$ cat src/rtl/id_exe_stage.sv
// rtl/id_exe_stage.sv - ID/EXE pipeline register with load-use stall, WB bypass and halt drain
//
// Ports:
//   clk, rst_n               clock, asynchronous active-low reset
//   valid_ID, halt_ID        ID instruction valid / is a halt
//   rs_IF_ID, rt_IF_ID       ID source register numbers
//   num_write_ID, ctrl_ID    ID destination and packed controls
//   reg_a_ID, reg_b_ID       register-file read data
//   imm_ID                   extended immediate
//   FA1, FB1                 0 = take wb_data_MEM_WB, 1 = take register-file data
//   wb_data_MEM_WB           value being written back this cycle
//   flush                    kill the ID instruction
//   *_ID_EXE                 registered ID/EXE fields
//   stall                    combinational freeze of PC and IF/ID
//   halted                   processor halted
module id_exe_stage #(
    parameter int DRAIN_CYCLES = 3
) (
    input  logic        clk,
    input  logic        rst_n,
    input  logic        valid_ID,
    input  logic [4:0]  rs_IF_ID,
    input  logic [4:0]  rt_IF_ID,
    input  logic [4:0]  num_write_ID,
    input  logic [7:0]  ctrl_ID,
    input  logic        halt_ID,
    input  logic [31:0] reg_a_ID,
    input  logic [31:0] reg_b_ID,
    input  logic [31:0] imm_ID,
    input  logic        FA1,
    input  logic        FB1,
    input  logic [31:0] wb_data_MEM_WB,
    input  logic        flush,
    output logic [4:0]  rs_ID_EXE,
    output logic [4:0]  rt_ID_EXE,
    output logic [4:0]  num_write_ID_EXE,
    output logic [7:0]  ctrl_ID_EXE,
    output logic [31:0] a_ID_EXE,
    output logic [31:0] b_ID_EXE,
    output logic [31:0] imm_ID_EXE,
    output logic        valid_ID_EXE,
    output logic        stall,
    output logic        halted
);

    localparam logic [1:0] ST_RUN    = 2'd0;
    localparam logic [1:0] ST_DRAIN  = 2'd1;
    localparam logic [1:0] ST_HALTED = 2'd2;

    // Counter only has to hold DRAIN_CYCLES-1.
    localparam int            CW       = (DRAIN_CYCLES > 1) ? $clog2(DRAIN_CYCLES) : 1;
    localparam logic [CW-1:0] CNT_INIT = CW'(DRAIN_CYCLES - 1);

    logic [1:0]    r_state;
    logic [CW-1:0] r_cnt;
    logic [4:0]    r_rs;
    logic [4:0]    r_rt;
    logic [4:0]    r_num_write;
    logic [7:0]    r_ctrl;
    logic [31:0]   r_a;
    logic [31:0]   r_b;
    logic [31:0]   r_imm;
    logic          r_valid;
    logic          r_halted;

    logic          w_luse;
    logic          w_stall;
    logic          w_capture;
    logic          w_halt_take;
    logic [31:0]   w_a;
    logic [31:0]   w_b;

    // Register 0 never carries a dependency, so a load targeting it cannot stall.
    assign w_luse = r_valid & r_ctrl[1] & (r_rt != 5'd0) & valid_ID &
                    ((r_rt == rs_IF_ID) | (r_rt == rt_IF_ID));

    // Flush overrides everything: the ID instruction dies anyway, so there is nothing to hold.
    assign w_stall     = ~flush & (w_luse | (r_state != ST_RUN));
    assign w_capture   = ~flush & ~w_stall & valid_ID;
    assign w_halt_take = w_capture & halt_ID & (r_state == ST_RUN);

    assign w_a = FA1 ? reg_a_ID : wb_data_MEM_WB;
    assign w_b = FB1 ? reg_b_ID : wb_data_MEM_WB;

    always_ff @(posedge clk or negedge rst_n) begin
        if (!rst_n) begin
            r_state     <= ST_RUN;
            r_cnt       <= '0;
            r_rs        <= '0;
            r_rt        <= '0;
            r_num_write <= '0;
            r_ctrl      <= '0;
            r_a         <= '0;
            r_b         <= '0;
            r_imm       <= '0;
            r_valid     <= 1'b0;
            r_halted    <= 1'b0;
        end else begin
            if (w_capture) begin
                r_rs        <= rs_IF_ID;
                r_rt        <= rt_IF_ID;
                r_num_write <= num_write_ID;
                // A halt travels down the pipe as a valid no-op.
                r_ctrl      <= halt_ID ? 8'd0 : ctrl_ID;
                r_a         <= w_a;
                r_b         <= w_b;
                r_imm       <= imm_ID;
                r_valid     <= 1'b1;
            end else begin
                r_rs        <= '0;
                r_rt        <= '0;
                r_num_write <= '0;
                r_ctrl      <= '0;
                r_a         <= '0;
                r_b         <= '0;
                r_imm       <= '0;
                r_valid     <= 1'b0;
            end

            case (r_state)
                ST_RUN: begin
                    if (w_halt_take) begin
                        r_state <= ST_DRAIN;
                        r_cnt   <= CNT_INIT;
                    end
                end
                ST_DRAIN: begin
                    if (r_cnt == '0) begin
                        r_state  <= ST_HALTED;
                        r_halted <= 1'b1;
                    end else begin
                        r_cnt <= r_cnt - 1'b1;
                    end
                end
                ST_HALTED: begin
                    r_halted <= 1'b1;
                end
                default: begin
                    r_state <= ST_RUN;
                end
            endcase
        end
    end

    assign rs_ID_EXE        = r_rs;
    assign rt_ID_EXE        = r_rt;
    assign num_write_ID_EXE = r_num_write;
    assign ctrl_ID_EXE      = r_ctrl;
    assign a_ID_EXE         = r_a;
    assign b_ID_EXE         = r_b;
    assign imm_ID_EXE       = r_imm;
    assign valid_ID_EXE     = r_valid;
    assign stall            = w_stall;
    assign halted           = r_halted;

endmodule

$ cat config.mk
export PLATFORM = asap7
export DESIGN_NAME = id_exe_stage
export DESIGN_NICKNAME = d
export VERILOG_FILES = /design/src/rtl/id_exe_stage.sv
export SDC_FILE = /design/constraint.sdc
export NUM_CORES = 1
export LEC_CHECK = 0
export ABC_AREA = 1
export BUFFER_PORTS_ARGS = -buffer_cell BUFx2_ASAP7_75t_R
export CORE_ASPECT_RATIO = 0.6
export CORE_MARGIN = 1
export CORE_UTILIZATION = 54
export CORNER = BC
export DETAILED_ROUTE_END_ITERATION = 10
export GPL_ROUTABILITY_DRIVEN = 0
export PLACE_DENSITY = 0.95
export SLEW_MARGIN = 5
export SYNTH_ARGS = -nofsm -noshare
export SYNTH_HDL_FRONTEND = slang
export SYNTH_SLANG_ARGS = --single-unit
$ cat constraint.sdc
# times in ps, capacitances in fF
create_clock -name clk -period 570 [get_ports clk]
set_input_delay 28.5 -clock clk [delete_from_list [all_inputs] [get_ports clk]]
set_output_delay 28.5 -clock clk [all_outputs]
set_load 0.5 [all_outputs]
$ cat asap7_excerpts/config.mk
# Some lines of asap7/config.mk
# A value set with ?= is a default, which the design's own settings replace.
export DONT_USE_CELLS          = *x1p*_ASAP7* *xp*_ASAP7*
export DONT_USE_CELLS          += SDF* ICG*
export IO_PLACER_H             ?= M4
export IO_PLACER_V             ?= M5
export PLACE_DENSITY ?= 0.60
export MIN_ROUTING_LAYER       ?= M2
export MIN_CLK_ROUTING_LAYER   ?= M4
export MAX_ROUTING_LAYER       ?= M7
$ cat asap7_excerpts/tech.lef
# Some lines of asap7/lef/asap7_tech_1x_201209.lef
LAYER M2
  TYPE ROUTING ;
  DIRECTION HORIZONTAL ;
  WIDTH 0.018 ;
  PITCH 0.045 0.036 ;
END M2
LAYER M3
  TYPE ROUTING ;
  DIRECTION VERTICAL ;
  PITCH 0.036 ;
  WIDTH 0.018 ;
END M3
LAYER M4
  TYPE ROUTING ;
  DIRECTION HORIZONTAL ;
  PITCH 0.048 ;
  WIDTH 0.024 ;
END M4
LAYER M5
  TYPE ROUTING ;
  DIRECTION VERTICAL ;
  PITCH 0.048 ;
  WIDTH 0.024 ;
END M5
LAYER M6
  TYPE ROUTING ;
  DIRECTION HORIZONTAL ;
  PITCH 0.064 ;
  WIDTH 0.032 ;
END M6
LAYER M7
  TYPE ROUTING ;
  DIRECTION VERTICAL ;
  PITCH 0.064 ;
  WIDTH 0.032 ;
  TYPE ROUTING ;
  DIRECTION VERTICAL ;
END M7
# Some lines of asap7/lef/asap7sc7p5t_28_R_1x_220121a.lef
SITE asap7sc7p5t
  CLASS CORE ;
  SIZE 0.054 BY 0.270 ;
END asap7sc7p5t
$ cat asap7_excerpts/setRC.tcl
# Some lines of asap7/setRC.tcl
# Resistance in kohm and capacitance in fF, per um of wire. Final timing uses extracted values instead.
set_layer_rc -layer M2 -resistance 4.62311E-02 -capacitance 1.84542E-01
set_layer_rc -layer M3 -resistance 3.63251E-02 -capacitance 1.53955E-01
set_layer_rc -layer M4 -resistance 2.03083E-02 -capacitance 1.89434E-01
set_layer_rc -layer M5 -resistance 1.93005E-02 -capacitance 1.71593E-01
set_layer_rc -layer M6 -resistance 1.18619E-02 -capacitance 1.76146E-01
set_layer_rc -layer M7 -resistance 1.25311E-02 -capacitance 1.47030E-01
set_wire_rc -signal -resistance 3.23151E-02 -capacitance 1.73323E-01
set_wire_rc -clock -resistance 5.13971E-02 -capacitance 1.44549E-01
$ cat asap7_excerpts/cells.lib
/* Parts of the Liberty data used for synthesis and timing (excerpt, values as in the source). It
   holds, for a selection of cell families, the type with the most instances after synthesis of the
   first run. Some cells of the worst setup path after layout of the first run are included. Some of
   that path's arcs have their delay table, with only the index points near the path's slews and
   loads. Further tables are examples, with their first few index points only. Units and nominal
   conditions, the same in each file, are given once. Everything else is left out. */
/* asap7/lib/NLDM/asap7sc7p5t_AO_RVT_FF_nldm_211120.lib.gz */
library (asap7sc7p5t_AO_RVT_FF_nldm_211120) {
  delay_model : table_lookup;
  capacitive_load_unit (1,ff);
  leakage_power_unit : "1pW";
  time_unit : "1ps";
  voltage_unit : "1V";
  nom_temperature : 0;
  nom_voltage : 0.77;
  operating_conditions (PVT_0P77V_0C) {
    process : 1;
    temperature : 0;
    voltage : 0.77;
  }
  cell (AO21x1_ASAP7_75t_R) {
    area : 0.08748;
    leakage_power () {
      value : 82.0151;
    }
    pin (Y) {
      direction : output;
      function : "(A1 * A2) + (B)";
    }
    pin (A1) {
      direction : input;
      capacitance : 0.620008;
    }
    pin (A2) {
      direction : input;
      capacitance : 0.634173;
    }
    pin (B) {
      direction : input;
      capacitance : 0.634463;
    }
  }
}
/* asap7/lib/NLDM/asap7sc7p5t_INVBUF_RVT_FF_nldm_220122.lib.gz */
library (asap7sc7p5t_INVBUF_RVT_FF_nldm_211120) {
  lu_table_template (delay_template_7x7_x1) {
    variable_1 : input_net_transition;
    variable_2 : total_output_net_capacitance;
  }
  cell (BUFx2_ASAP7_75t_R) {
    area : 0.0729;
    leakage_power () {
      value : 86.9786;
    }
    pin (Y) {
      direction : output;
      function : "A";
      timing () {
        related_pin : "A";
        timing_sense : positive_unate;
        timing_type : combinational;
        cell_fall (delay_template_7x7_x1) {
          index_1 ("5, 10");
          index_2 ("1.44, 2.88");
          values ( \
            "13.3951, 15.6055", \
            "15.033, 17.2451" \
          );
        }
      }
    }
    pin (A) {
      direction : input;
      capacitance : 0.577042;
    }
  }
  cell (INVx1_ASAP7_75t_R) {
    area : 0.04374;
    leakage_power () {
      value : 32.6162;
    }
    pin (Y) {
      direction : output;
      function : "!A";
    }
    pin (A) {
      direction : input;
      capacitance : 0.683716;
    }
  }
  cell (INVx4_ASAP7_75t_R) {
    area : 0.08748;
    pin (Y) {
      direction : output;
      function : "!A";
      timing () {
        related_pin : "A";
        timing_sense : negative_unate;
        timing_type : combinational;
        cell_fall (delay_template_7x7_x1) {
          index_1 ("10, 20, 40, 80");
          index_2 ("11.52, 23.04, 46.08");
          values ( \
            "11.2904, 18.0819, 31.5197", \
            "14.2799, 21.2275, 34.5798", \
            "18.5092, 27.2137, 41.056", \
            "23.7121, 35.4565, 53.0595" \
          );
        }
      }
    }
    pin (A) {
      direction : input;
      capacitance : 2.5933;
    }
  }
}
/* asap7/lib/NLDM/asap7sc7p5t_OA_RVT_FF_nldm_211120.lib.gz */
library (asap7sc7p5t_OA_RVT_FF_nldm_211120) {
  lu_table_template (delay_template_7x7_x1) {
    variable_1 : input_net_transition;
    variable_2 : total_output_net_capacitance;
  }
  cell (OAI21x1_ASAP7_75t_R) {
    area : 0.11664;
    pin (Y) {
      direction : output;
      function : "(!A1 * !A2) + (!B)";
      timing () {
        related_pin : "A2";
        timing_sense : negative_unate;
        timing_type : combinational;
        cell_fall (delay_template_7x7_x1) {
          index_1 ("10, 20, 40");
          index_2 ("2.88, 5.76");
          values ( \
            "11.5487, 17.3292", \
            "13.3661, 19.3591", \
            "16.1787, 22.8269" \
          );
        }
      }
    }
    pin (A1) {
      direction : input;
      capacitance : 1.23921;
    }
    pin (A2) {
      direction : input;
      capacitance : 1.07892;
    }
    pin (B) {
      direction : input;
      capacitance : 1.37889;
    }
  }
}
/* asap7/lib/NLDM/asap7sc7p5t_SIMPLE_RVT_FF_nldm_211120.lib.gz */
library (asap7sc7p5t_SIMPLE_RVT_FF_nldm_250407) {
  lu_table_template (delay_template_7x7) {
    variable_1 : input_net_transition;
    variable_2 : total_output_net_capacitance;
  }
  power_lut_template (power_template_7x7) {
    variable_1 : input_transition_time;
    variable_2 : total_output_net_capacitance;
  }
  cell (AND2x2_ASAP7_75t_R) {
    area : 0.08748;
    cell_leakage_power : 91.3895;
    leakage_power () {
      value : 91.3895;
    }
    pin (Y) {
      direction : output;
      function : "(A * B)";
      internal_power () {
        related_pin : "B";
        rise_power (power_template_7x7) {
          index_1 ("5, 10");
          index_2 ("1.44, 2.88");
          values ( \
            "0.577474, 0.596758", \
            "0.568742, 0.585598" \
          );
        }
      }
    }
    pin (A) {
      direction : input;
      capacitance : 0.565527;
    }
    pin (B) {
      direction : input;
      capacitance : 0.577011;
    }
  }
  cell (NAND3x2_ASAP7_75t_R) {
    area : 0.2916;
    pin (Y) {
      direction : output;
      function : "(!A) + (!B) + (!C)";
      timing () {
        related_pin : "A";
        timing_sense : negative_unate;
        timing_type : combinational;
        cell_rise (delay_template_7x7) {
          index_1 ("20, 40");
          index_2 ("5.76, 11.52");
          values ( \
            "18.5609, 26.5269", \
            "24.2868, 33.3329" \
          );
        }
      }
    }
    pin (A) {
      direction : input;
      capacitance : 2.8911;
    }
    pin (B) {
      direction : input;
      capacitance : 2.82094;
    }
    pin (C) {
      direction : input;
      capacitance : 2.6173;
    }
  }
  cell (NOR2x1_ASAP7_75t_R) {
    area : 0.08748;
    pin (Y) {
      direction : output;
      function : "(!A * !B)";
      timing () {
        related_pin : "A";
        timing_sense : negative_unate;
        timing_type : combinational;
        cell_rise (delay_template_7x7) {
          index_1 ("5, 10, 20");
          index_2 ("0.72, 1.44, 2.88");
          values ( \
            "6.86443, 8.7756, 12.5136", \
            "8.09743, 10.0696, 13.8263", \
            "9.68593, 12.0373, 16.2116" \
          );
        }
      }
    }
    pin (A) {
      direction : input;
      capacitance : 1.08944;
    }
    pin (B) {
      direction : input;
      capacitance : 1.10419;
    }
  }
}
/* asap7/lib/NLDM/asap7sc7p5t_SEQ_RVT_FF_nldm_220123.lib */
library (asap7sc7p5t_SEQ_RVT_FF_nldm_220123) {
  lu_table_template (delay_template_7x7) {
    variable_1 : input_net_transition;
    variable_2 : total_output_net_capacitance;
  }
  power_lut_template (passive_power_template_7x1) {
    variable_1 : input_transition_time;
  }
  cell (DFFASRHQNx1_ASAP7_75t_R) {
    area : 0.37908;
    leakage_power () {
      value : 190.671;
    }
    pin (QN) {
      direction : output;
      function : "IQN";
      timing () {
        related_pin : "CLK";
        timing_sense : non_unate;
        timing_type : rising_edge;
        cell_rise (delay_template_7x7) {
          index_1 ("10, 20");
          index_2 ("5.76, 11.52");
          values ( \
            "57.5094, 74.0094", \
            "60.2201, 76.7139" \
          );
        }
      }
    }
    pin (CLK) {
      direction : input;
      capacitance : 0.503152;
      internal_power () {
        when : "(!D * !RESETN * !SETN * !QN)";
        rise_power (passive_power_template_7x1) {
          index_1 ("5, 10, 20");
          values ( \
            "0.3345, 0.32966, 0.324972" \
          );
        }
      }
    }
    pin (D) {
      direction : input;
      capacitance : 0.623429;
    }
    pin (RESETN) {
      direction : input;
      capacitance : 0.802909;
    }
    pin (SETN) {
      direction : input;
      capacitance : 1.16446;
    }
    ff (IQN,IQNN) {
      clear : "!SETN";
      clocked_on : "CLK";
      next_state : "!D";
      preset : "!RESETN";
    }
  }
}
Yosys cells after proc, flatten, opt, wreduce, memory -nomap -nowiden

Index checks and enable logic that the tools add are counted.

Register bits after elaboration: 125
Output and inout bits: 122
Logic and storage cells: 61

$add $sub $neg: 1
Equality and inequality tests: 7
Muxes and demuxes: 19
Bitwise operators: 14
Reduce and logical (&&, ||, !) cells: 9

Operators with widths:

| cell                                              | number |
|---|---|
| two-way mux 32 bit                                | 5 |
| two-way mux 8 bit                                 | 2 |
| two-way mux 5 bit                                 | 3 |
| == test 5 bit                                     | 2 |
| AND 1 bit                                         | 9 |
| two-way mux 2 bit                                 | 4 |
| inequality test 2 bit (second input constant)     | 3 |
| one-hot mux 2 bit (3 select lines)                | 1 |
| AND reduction 3 bit                               | 2 |
| nonzero test 2 bit                                | 3 |
| nonzero test 5 bit                                | 1 |
| logical NOT 2 bit                                 | 2 |
| one-hot mux 2 bit (2 select lines)                | 1 |
| inverter 1 bit                                    | 3 |
| == test 2 x 1 -> 1 bit (second input constant)    | 1 |
| == test 2 bit (second input constant)             | 1 |
| two-way mux 1 bit                                 | 2 |
| bitwise OR 1 bit                                  | 2 |
| one-hot mux 1 bit (2 select lines)                | 1 |
| AND reduction 2 bit                               | 1 |
| subtractor 2 x 1 -> 2 bit (second input constant) | 1 |

Logic depth before layout (Yosys ltp)

Gate-level depths: netlist of the first run.

Depth in word-level cells: 13
Mapped depth: 10
Gate-level depth less buffers: 8

Worst setup path after synthesis of the first run

No wires, ideal clock.

Path type: flip-flop to flip-flop
Start: register r_rt[1] (netlist: rt_ID_EXE[1])
End: register r_a[0] (netlist: a_ID_EXE[0])
Setup time: 14.5 ps
Arrival time: 190.4 ps
Setup slack: 365.1 ps
Stages on the path, launching flop included: 10
Buffers on the path: 2
Period minus slack after synthesis: 204.9 ps
Cells stage by stage: DFFASRHQNx1 > XOR2x2 > NAND3x1 > NOR2x1 > OAI21x1 > NAND3x2 > INVx4 > BUFx12f > BUFx12f > AND2x4

Cells in the longest elaborated chain, start to end: 10

Ends and longest elaborated chain:

| item                       | line | RTL |
|---|---|---|
| start: declaration         | 57   | `logic [4:0] r_rt;` |
| start signal: assignment   | 101  | `r_rt <= rt_IF_ID;` |
| nonzero test 5 bit         | 74   | `assign w_luse = r_valid & r_ctrl[1] & (r_rt != 5'd0) & valid_ID &` |
| AND 1 bit (2 in a row)     | 74   |  |
| AND 1 bit (*)              | 74   |  |
| bitwise OR 1 bit (*)       | 78   | `assign w_stall = ~flush & (w_luse \| (r_state != ST_RUN));` |
| AND 1 bit (*)              | 78   |  |
| inverter 1 bit (*)         | 79   | `assign w_capture = ~flush & ~w_stall & valid_ID;` |
| AND 1 bit (*) (2 in a row) | 79   |  |
| two-way mux 32 bit (*)     | 99   | `if (w_capture) begin` |
| end signal: assignment     | 105  | `r_a <= w_a;` |
| end: declaration           | 60   | `logic [31:0] r_a;` |

Mark *: on every way between the ends. The rest lies on a longest branch, timed or not.
A chain may end at the register's enable or synchronous reset.

Final worst setup path of the first run

Start: register r_rt[2] (netlist: rt_ID_EXE[2])
End: register r_imm[29] (netlist: imm_ID_EXE[29])

Cells in the longest elaborated chain, start to end: 10

Ends and longest elaborated chain:

| item                       | line | RTL |
|---|---|---|
| nonzero test 5 bit         | 74   |  |
| AND 1 bit (2 in a row)     | 74   |  |
| AND 1 bit (*)              | 74   |  |
| bitwise OR 1 bit (*)       | 78   |  |
| AND 1 bit (*)              | 78   |  |
| inverter 1 bit (*)         | 79   |  |
| AND 1 bit (*) (2 in a row) | 79   |  |
| two-way mux 32 bit (*)     | 99   |  |
| end signal: assignment     | 107  | `r_imm <= imm_ID;` |
| end: declaration           | 62   | `logic [31:0] r_imm;` |

Marked as above.

Cells and area after synthesis of the first run, for the excerpt's cell types

Instances and area:

| library cell                  | number | total area (µm²) |
|---|---|---|
| INVx1                         | 128    | 5.599 |
| DFFASRHQNx1                   | 125    | 47.385 |
| AND2x2                        | 104    | 9.098 |
| AO21x1                        | 66     | 5.774 |
| BUFx2                         | 14     | 1.021 |
| NOR2x1                        | 9      | 0.787 |
| OAI21x1                       | 4      | 0.467 |
| NAND3x2                       | 1      | 0.292 |
| INVx4                         | 1      | 0.087 |
| types not in the excerpt (14) | 112    | 16.898 |
| total                         | 564    | 87.407 |

Slew, load and delay along the final worst setup path of the first run

Loads are pin plus wire capacitance. Wire resistance can move a delay away from a plain table lookup.

Path type: flip-flop to flip-flop
Clock arrival at the launching flip-flop: 60.3 ps

Arcs:

| library cell | pins    | transitions | input wire delay (ps) | input slew (ps) | fanout | load (fF) | cell delay (ps) |
|---|---|---|---|---|---|---|---|
| DFFASRHQNx1  | CLK->QN | rise->rise  | 0.0                   | 13.3            | 5      | 6.00      | 58.6 |
| XOR2x2       | B->Y    | rise->rise  | 1.2                   | 46.4            | 1      | 1.16      | 33.3 |
| NAND2x1      | A->Y    | rise->fall  | 0.1                   | 8.7             | 1      | 1.61      | 8.2 |
| NOR2x1       | A->Y    | fall->rise  | 0.3                   | 11.0            | 1      | 1.43      | 10.2 |
| OAI21x1      | A2->Y   | rise->fall  | 0.2                   | 13.1            | 2      | 4.49      | 15.1 |
| NAND3x2      | A->Y    | fall->rise  | 0.6                   | 26.3            | 4      | 6.66      | 21.4 |
| INVx4        | A->Y    | rise->fall  | 0.6                   | 31.5            | 22     | 26.25     | 25.4 |
| BUFx16f      | A->Y    | fall->fall  | 1.0                   | 41.1            | 45     | 45.57     | 26.0 |
| BUFx16f      | A->Y    | fall->fall  | 24.4                  | 79.2            | 47     | 59.40     | 35.2 |
| AND2x4       | A->Y    | fall->fall  | 29.6                  | 97.0            | 1      | 1.07      | 32.3 |
| BUFx2        | A->Y    | fall->fall  | 0.1                   | 7.9             | 1      | 1.24      | 14.0 |

Arrival time: 398.3 ps
Required time: 624.8 ps
Setup slack: 226.5 ps

==> results by group, run 1 <==
Status
  – Status: finished, violations left
  – Failing checks: hold timing

STA
  – Pins Over Slew Limit: 0
  – Period minus WS final: 343.5 ps
  – Slew @ Worst Pin: 276.2 ps
  – Worst Hold Slack: -2.916 ps
  – Final WS setup: 226.5 ps
  – RSZ-0062 raised after global routing: no
  – Final setup fails: 0
  – Period utilization: 60.27%
  – Rel. slew slack: 13.70%
  – Max Clock Freq: 2.911 GHz
  – Hold Vio Cnt, Final: 4
  – Max Clock Skew: 4.668 ps
  – Setup TNS: 0 ps

Cells and area
  – Post-route cell area: 129.0 um2
  – Area grow syn2layout: 47.64%
  – Share of layout cells above drive strength 1: 58.50%
  – Commonest non-fill, non-tap cell in the layout: BUFx2
  – Most frequent cells in the layout: BUFx2, INVx1, DFFASRHQNx1, TIEHIx1, AND2x2
  – Util after Layout: 81.14%
  – # nets final: 1,275
  – Diode count: 0

Drt
  – Routed wl M4: 493 um
  – M2 Wirelength: 769 um
  – Via Count: 7,493
  – Drt drc: 0
  – Highest Signal Layer: M5
  – Routed length per instance: 2.295 um
  – WL M3: 1331 um
  – Violation count after the first detailed-route iteration: 156
  – DR vias/cell: 6.234
  – DR pass1 iterations: 4
  – Final ANT Viol Nets: 0
  – Wirelength, routed: 2758 um

Worst setup path
  – Startpoint Class: flip-flop
  – CP Capture Type: flip-flop
  – CP Data Arrival Time: 398 ps
  – Crit-path max FO: 47
  – Reg2reg setup slack: 226 ps
  – CP Class: flip-flop to flip-flop
  – WP data required: 625 ps

Placed design
  – PortBufs: 279
  – Dpl ws: 287.2 ps
  – Estimated wirelength of the detail-placed design: 1573 um
  – Placed inst area: 111.9 um2

Synthesis
  – Syn avg cell area: 0.1550 um2
  – Post-Synthesis Cell Area: 87.41 um2
  – Syn. warnings: 1
  – Synth area leaders: DFFASRHQNx1, AND2x4, AND2x2
  – Seq/Total Area, Yosys: 54.21%
  – Netlist cell types: 23
  – Post-synth top area share: 54.21%
  – Yosys reg bits: 125
  – Cells after Synth: 564
  – Post-synth top area cell: DFFASRHQNx1

Clock network
  – TritonCTS clock tree: done
  – CTS HTree Levels: 4
  – Root Driver: BUFx4
  – Max Buffers Root-to-Sink: 2
  – CTS sink cnt: 125
  – Clk slew on worst S/H paths: 14 ps
  – Cts bufs inserted: 17
  – Clock Latency Late Sink: 62 ps

Floorplan
  – Chip width: 18.42 um
  – Core footprint: 159.0 um2
  – Initial Utilization: 54.96%
  – Die Ht: 11.85 um
  – Die area: 218.4 um2
  – Num rows: 36
  – IO Pins: 280

Power
  – Clock Power Share: 56.1%
  – Net Switching: 0.0002088 W
  – Pleak: 70.24 nW
  – Sw Share: 32.44%
  – Power, Total: 0.0006436 W
  – Sequential share of power: 27.8%
  – Pwr Density: 4988 nW/um2
  – Internal power: 0.0004347 W
  – Max IR drop VDD: 2.898 mV
  – Combinational power share: 16.1%

Min path
  – Hold Path Class: input pin to asynchronous set/reset pin

Global route
  – GRT overflow: 0
  – Number of global-route vias before repair: 7,334
  – Gr usage total: 14.19%
  – Largest net degree at the start of global routing: 113
  – First-pass GRT wire length: 3845 um

Flow run
  – Max-cap viol count: 0
-- power groups by stage --
stage / combinational, W / clock, W / sequential (W)
after CTS: 0.0000977 / 0.000358 / 0.000179
after floorplan: 0.0000400 / 0 / 0.000184
after global placement: 0.0000753 / 0 / 0.000184
final: 0.000103 / 0.000361 / 0.000179
after detailed placement: 0.0000759 / 0 / 0.000184
after global routing: 0.000107 / 0.000372 / 0.000179
-- registers in the layout, summed over array words and instances, names as in the netlist --
name              count
a_ID_EXE             32
b_ID_EXE             32
ctrl_ID_EXE           8
halted                1
imm_ID_EXE           32
num_write_ID_EXE      5
r_cnt                 2
r_state               2
rs_ID_EXE             5
rt_ID_EXE             5
valid_ID_EXE          1
-- cells in the mapped netlist (all sizes together) --
library cell,count
OAI21,4
AO21,66
BUF,24
AND3,1
OR4,1
AND4,1
DFFASRHQN,125
XOR2,7
AOI22,2
OR2,1
AND2,184
NAND2,2
NOR2,9
AOI21,2
NAND3,4
INV,130
TIEHI,1
-- layer usage --
layer | up-vias | global-route usage [%]
M7 | - | 0
M6 | 0 | 0
M5 | 0 | 5.397
M4 | 183 | 7.769
M3 | 856 | 29.67
M2 | 3840 | 27.19
M1 | 2614 | -
-- layout make-up --
class	instances	area (um2)
timing repair buffer	434	32.16
clock inverter	13	1.648
multi-input combinational	284	30.76
sequential	125	47.39
fill	622	29.99
clock buffer	19	3.776
tap	72	2.100
tie	125	5.468
inverter	130	5.745
-- cells by family after synthesis --
group	after synthesis	synth area share, %
other	1	0.05004
flip-flops	125	54.21
buffers and inverters	154	10.54
XOR/XNOR	7	1.284
AND/OR/NAND/NOR	203	26.17
AO/OA/AOI/OAI	74	7.740
-- path summary, 6_finish.rpt --
| path | from | to | cells after the start |
|---|---|---|---|
| max | rt_ID_EXE[2] | imm_ID_EXE[29] | 10 |
| min | rst_n | ctrl_ID_EXE[7] | 3 |
| max reg2reg | rt_ID_EXE[2] | imm_ID_EXE[29] | 10 |
| min reg2reg | r_cnt[0] | r_cnt[0] | 1 |
| max in group asynchronous | rst_n | a_ID_EXE[1] | 4 |
| min in group clk | reg_a_ID[29] | a_ID_EXE[29] | 4 |
-- worst max-delay path: stages, from the launching register on --
cell and delay [ps]:
DFFASRHQNx1 59, XOR2x2 33, NAND2x1 8, NOR2x1 10
OAI21x1 15, NAND3x2 21, INVx4 25, BUFx16f 26
BUFx16f 35, AND2x4 32, BUFx2 14
-- metrics by stage --
| step | std cells | hold slack (ps) |
|---|---|---|
| after detailed placement | 1016 | 41.30 |
| after global routing | 1202 | -0.1948 |
| after floorplan | 688 | 11.60 |
| after CTS | 1194 | 0.05445 |
| after global placement | 1016 | 40.69 |
| final | 1202 | -2.916 |
-- repair_timing --
action                                  in CTS  in global routing
setup buffers                                0                  0
hold buffers                               146                  6
resized for setup                            0                  0
endpoints found under the setup margin       0                  0
hold endpoints to repair                   133                  7
(Power assumes the default switching activity.)
==> inputs of run 2 (changes only) <==
Settings changed: ABC_AREA 1 to 0, CORE_UTILIZATION 54 to 44, PLACE_DENSITY 0.95 to 0.89.
Clock period 570 ps to 283 ps, I/O delays scaled along.
==> run 2 against run 1 <==
Against the previous run: the flow now finishes without violations; setup slack got worse by 210 ps; largest power group unchanged; flip-flop and latch count unchanged; cell count increased by 20%.
==> results by group, run 2 <==
Min path
  – Worst Hold Depth: 5
  – Hold Crit Start: reg_b_ID[8]
  – Min-Delay Endpoint: b_ID_EXE[8]
  – Hold Path Class: input pin to flip-flop

Synthesis
  – Synth area leaders: DFFASRHQNx1, AND3x1, AO21x1
  – Ys flop type: DFFASRHQNx1
  – Syn. warnings: 1
  – Post-Synthesis Cell Area: 81.68 um2
  – Yosys reg bits: 125
  – Post-synth top area cell: DFFASRHQNx1
  – Most common cell in the synthesized netlist: INVx1
  – Syn avg cell area: 0.1435 um2
  – Synth top cells by count: INVx1, DFFASRHQNx1, AND3x1, AO21x1, AND2x2
  – Post-synth top area share: 58.01%
  – Netlist cell types: 23
  – Cells after Synth: 569
  – Async SR Flop Fraction: 100.0%
  – Seq/Total Area, Yosys: 58.01%

Global route
  – Gr usage total: 12.00%
  – Largest net degree at the start of global routing: 66
  – Number of global-route vias before repair: 7,639
  – First-pass GRT wire length: 3785 um
  – GRT overflow: 0

Floorplan
  – Num rows: 38
  – Die area: 245.9 um2
  – Die Ht: 12.55 um
  – Initial Utilization: 45.36%
  – IO Pins: 280
  – Core footprint: 180.1 um2
  – Chip width: 19.59 um

Drt
  – Violation count after the first detailed-route iteration: 224
  – DR pass1 iterations: 4
  – M2 Wirelength: 794 um
  – Wirelength, routed: 2945 um
  – WL M3: 1541 um
  – Routed wl M4: 437 um
  – Via Count: 8,853
  – Drt drc: 0
  – Routed length per instance: 2.044 um
  – Final ANT Viol Nets: 0
  – DR vias/cell: 6.144

Power
  – Pwr Density: 13,150 nW/um2
  – Pleak: 72.89 nW
  – Max IR drop VDD: 4.825 mV

Placed design
  – PortBufs: 279
  – Dpl ws: 63.13 ps
  – Estimated wirelength of the detail-placed design: 1578 um
  – # placed instances: 1,022

Worst setup path
  – Startpoint Class: flip-flop
  – CP Buf/Inv Count: 1
  – Reg2reg setup slack: 25 ps
  – R2R Path Start: rt_ID_EXE[1]
  – WP data required: 269 ps
  – CP Class: flip-flop to output pin
  – Reg-to-reg critical path endpoint: b_ID_EXE[9]
  – Slowest-stage cell, CP: DFFASRHQNx1
  – Critical path, cell by cell: XNOR2x2, OR5x1, AO21x2, AND3x1, NOR2x1, BUFx2
  – FF-to-FF path depth: 6
  – Cell family with the largest share of critical-path delay: simple AND/OR/NAND/NOR gates
  – Slowest stage delay, CP: 53 ps
  – CP Data Arrival Time: 254 ps
  – CP Capture Type: output pin
  – Crit-path max FO: 16

Cells and area
  – Area grow syn2layout: 72.80%
  – Fill cell count: 683
  – Post-Layout Cell Count: 1,441
  – Share of layout cells above drive strength 1: 57.80%
  – # nets final: 1,511
  – Commonest non-fill, non-tap cell in the layout: BUFx2
  – Most frequent cells in the layout: BUFx2, INVx1, DFFASRHQNx1, TIEHIx1, AND3x1
  – Diode count: 0

Clock network
  – Root Driver: BUFx4
  – CTS sink cnt: 125
  – Hold buffer count at CTS: 212
  – TritonCTS clock tree: done
  – Clk slew on worst S/H paths: 12 ps
  – Cts bufs inserted: 17
  – Post-CTS Resized: 0
  – Max Buffers Root-to-Sink: 2
  – CTS HTree Levels: 4
  – Clock Latency Late Sink: 62 ps
  – Post-CTS Setup Bufs: 0

STA
  – Worst Hold Slack: 1.457 ps
  – Slew @ Worst Pin: 186.9 ps
  – Pins Over Slew Limit: 0
  – Setup TNS: 0 ps
  – Period utilization: 94.66%
  – Max Clock Freq: 3.733 GHz
  – Rel. slew slack: 41.61%
  – Period minus WS final: 267.9 ps
  – Max Clock Skew: 4.938 ps
  – Final WS setup: 15.12 ps
  – Hold Vio Cnt, Final: 0
  – RSZ-0062 raised after global routing: no
  – Final setup fails: 0

Flow run
  – Max-cap viol count: 0

Status
  – Status: finished, final reports clean
run 2: power by group:
| group | switching (W) | internal [W] |
|---|---|---|
| Clock | 0.000287 | 0.000474 |
| Sequential | 0.0000358 | 0.000521 |
| Combinational | 0.000225 | 0.000314 |
| Total | 0.000548 | 0.00131 |
run 2: worst max path at each step:
stage,end,slack [ps],depth (start not counted),start
2_1_floorplan,r_cnt[0],91,7,rt_ID_EXE[2]
3_3_place_gp,r_cnt[1],65,5,rt_ID_EXE[1]
3_5_place_dp,r_cnt[1],63,5,rt_ID_EXE[0]
4_1_cts,stall,19,6,rt_ID_EXE[0]
5_1_grt,stall,10,6,rt_ID_EXE[1]
6_report,stall,15,6,rt_ID_EXE[1]
run 2: through the flow:
step / area [um2] / total power (W) / utilization, %
2_1_floorplan: 87.10 / 0.0007873 / -
5_1_grt: 141.1 / 0.001902 / 78.38
3_5_place_dp: 107.6 / 0.0009454 / 59.74
6_report: 141.1 / 0.001857 / 78.38
3_3_place_gp: 107.6 / 0.0009402 / 59.74
4_1_cts: 128.3 / 0.001775 / 71.26
run 2: cells by family after synthesis:
| logic type | synth area share (%) |
|---|---|
| other | 0.05355 |
| DFF | 58.01 |
| and+or+nand+nor | 21.21 |
| xor gates and xnor gates | 1.964 |
| AOI/OAI and AO/OA | 7.854 |
| buffers and inverters | 10.91 |
run 2: final cells by class:
| cell class | instances | area, um2 | area share [%] |
|---|---|---|---|
| Clock buffer | 24 | 4.680 | 3.316 |
| Inverter | 129 | 5.642 | 3.998 |
| Tie cell | 125 | 5.468 | 3.874 |
| Sequential cell | 125 | 47.39 | 33.57 |
| Clock inverter | 7 | 0.5978 | 0.4236 |
| Multi-Input combinational cell | 277 | 25.37 | 17.98 |
| Timing Repair Buffer | 678 | 49.78 | 35.27 |
| Tap cell | 76 | 2.216 | 1.570 |
run 2: tightest hold or removal path, cell delays in order:
cell    delay (ps)
BUFx2           11
BUFx2           12
AND2x2          13
AO21x1          12
AND3x1          12
run 2: routing by layer:
metal  part of all wire (%)  vias to the layer above  GRT usage (%)
M7                     0.10                        -              0
M6                        0                        2              0
M5                      5.6                        2          3.944
M4                       15                      203          6.069
M3                       52                      891          25.74
M2                       27                     4552          23.08
M1                        -                     3203              -
==> inputs of run 3 (changes only) <==
Settings changed: PLACE_DENSITY 0.89 to default, PLACE_DENSITY_LB_ADDON from default to 0.25.
==> run 3 against run 2 <==
Against the previous run: total power down 3.5%; cell count up 2.1%; register-to-register slack better by 2 ps.
==> results by group, run 3 (synthesis gave the netlist of run 2 again) <==
Status
  – Status: finished, final reports clean

Power
  – Max IR drop VDD: 4.578 mV
  – Power, Total: 0.001792 W
  – Sw Share: 31.34%
  – Sequential share of power: 31.1%
  – Internal power: 0.001230 W
  – Pwr Density: 12,520 nW/um2
  – Combinational power share: 30.3%
  – Pleak: 73.87 nW
  – Clock Power Share: 38.7%
  – Net Switching: 0.0005615 W

Global route
  – GRT Max-Usage Layer: M3
  – First-pass GRT wire length: 3606 um
  – M4 usage in global routing: 4.792%
  – GRT overflow: 0
  – Number of global-route vias before repair: 7,409
  – Global-route M2 utilization: 22.64%
  – M3 usage: 23.49%
  – Gr usage total: 11.45%
  – Largest net degree at the start of global routing: 50

STA
  – Slew @ Worst Pin: 158.7 ps
  – Period utilization: 95.06%
  – Max Clock Skew: 4.046 ps
  – Period minus WS final: 269.0 ps
  – Final WS setup: 13.98 ps
  – Max Clock Freq: 3.717 GHz
  – RSZ-0062 raised after global routing: no
  – Setup TNS: 0 ps
  – Final setup fails: 0
  – Rel. slew slack: 50.40%
  – Pins Over Slew Limit: 0
  – Hold Vio Cnt, Final: 0

Drt
  – DR vias/cell: 5.867
  – Violation count after the first detailed-route iteration: 247
  – DR pass1 iterations: 4
  – Drt drc: 0
  – Final ANT Viol Nets: 0
  – Wirelength, routed: 2708 um
  – Via Count: 8,631
  – Routed length per instance: 1.841 um

Clock network
  – Max Buffers Root-to-Sink: 2
  – Root Driver: BUFx4
  – Clock Latency Late Sink: 61 ps
  – CTS sink cnt: 125
  – Post-CTS Resized: 0
  – Clk slew on worst S/H paths: 12 ps
  – Hold buffer count at CTS: 213
  – TritonCTS clock tree: done
  – CTS HTree Levels: 4
  – Cts bufs inserted: 17
  – Post-CTS Setup Bufs: 0

Flow run
  – Max-cap viol count: 0

Worst setup path
  – Critical path, cell by cell: XNOR2x2, OR5x1, AO21x2, AND3x1, NOR2x1, BUFx2
  – CP startpoint: rt_ID_EXE[1]
  – Slowest-stage cell, CP: DFFASRHQNx1
  – CP Class: flip-flop to output pin
  – R2R Path Start: rt_ID_EXE[1]
  – WP data required: 269 ps
  – Slowest stage delay, CP: 52 ps
  – Crit-path max FO: 20
  – CP Data Arrival Time: 255 ps
  – CP Capture Type: output pin
  – Startpoint Class: flip-flop

Floorplan
  – Chip width: 19.59 um
  – Die Ht: 12.55 um
  – Initial Utilization: 45.36%
  – Num rows: 38
  – Core footprint: 180.1 um2
  – IO Pins: 280
  – Die area: 245.9 um2

Cells and area
  – Most frequent cells in the layout: BUFx2, INVx1, DFFASRHQNx1, TIEHIx1, AND3x1
  – # nets final: 1,541
  – Diode count: 0
  – Post-route cell area: 143.1 um2
  – Area grow syn2layout: 75.17%
  – Post-Layout Cell Count: 1,471
  – Share of layout cells above drive strength 1: 58.71%
  – Commonest non-fill, non-tap cell in the layout: BUFx2

Placed design
  – Dpl ws: 62.97 ps
  – Placed inst area: 107.8 um2
  – Estimated wirelength of the detail-placed design: 1533 um
  – PortBufs: 279
  – # placed instances: 1,024

Min path
  – Hold Path Class: input pin to flip-flop
  – Hold Crit Start: reg_b_ID[17]
[run 3: cell count changes in the layout (fill, tap and decap cells not counted)]
cell          change
BUFx3             +1
BUFx12            -4
INVx5             +3
INVx3             +3
BUFx2            +27
CKINVDCx5p33      +1
INVx4             -2
BUFx6f            +1
[run 3: worst paths after layout]
kind                       depth (start not counted)  slack [ps]        endpoint
min in group asynchronous                          5           6  imm_ID_EXE[31]
setup reg to reg                                   6          27  imm_ID_EXE[27]
setup / recovery                                   6          14           stall
max in group asynchronous                          5         210    valid_ID_EXE
hold reg to reg                                    2          49          halted
hold / removal                                     5           2    b_ID_EXE[17]
[run 3: power groups by stage]
stage          Clock (W)  Combinational [W]  Sequential (W)
6_report        0.000693           0.000542        0.000557
5_1_grt         0.000717           0.000566        0.000559
4_1_cts         0.000692           0.000459        0.000555
3_5_place_dp           0           0.000380        0.000565
3_3_place_gp           0           0.000378        0.000563
2_1_floorplan          0           0.000228        0.000560
[run 3: cell type report]
type	instances	area (um2)
fillers	790	36.99
clock inverters	12	1.268
multi-input cells	277	25.37
repair buffers	708	52.05
flip-flops and latches	125	47.39
clock buffers	19	3.674
tie cells	125	5.468
inverters	129	5.642
well taps	76	2.216
[run 3: stage by stage]
stage	utilization, %	hold WS (ps)
floorplan	-	-2.754
global placement	59.87	24.67
detailed placement	59.87	24.86
CTS	71.24	-24.07
global route	79.46	0.1086
finish	79.46	2.114
[run 3: critical path: cells and delay by family, from the launching register on]
| kind | cells | cell delay (ps) |
|---|---|---|
| simple gates | 3 | 62 |
| flops | 1 | 52 |
| buf+inv | 1 | 13 |
| compound gates | 1 | 36 |
| xor+xnor | 1 | 29 |
[run 3: per-layer routing]
layer  wire [um]  up-vias  part of all wire (%)
M1             -     3263                     -
M2           787     4384                    29
M3          1421      795                    52
M4           330      187                    12
M5           168        2                   6.2
M6             0        0                     0
M7             0        -                     0
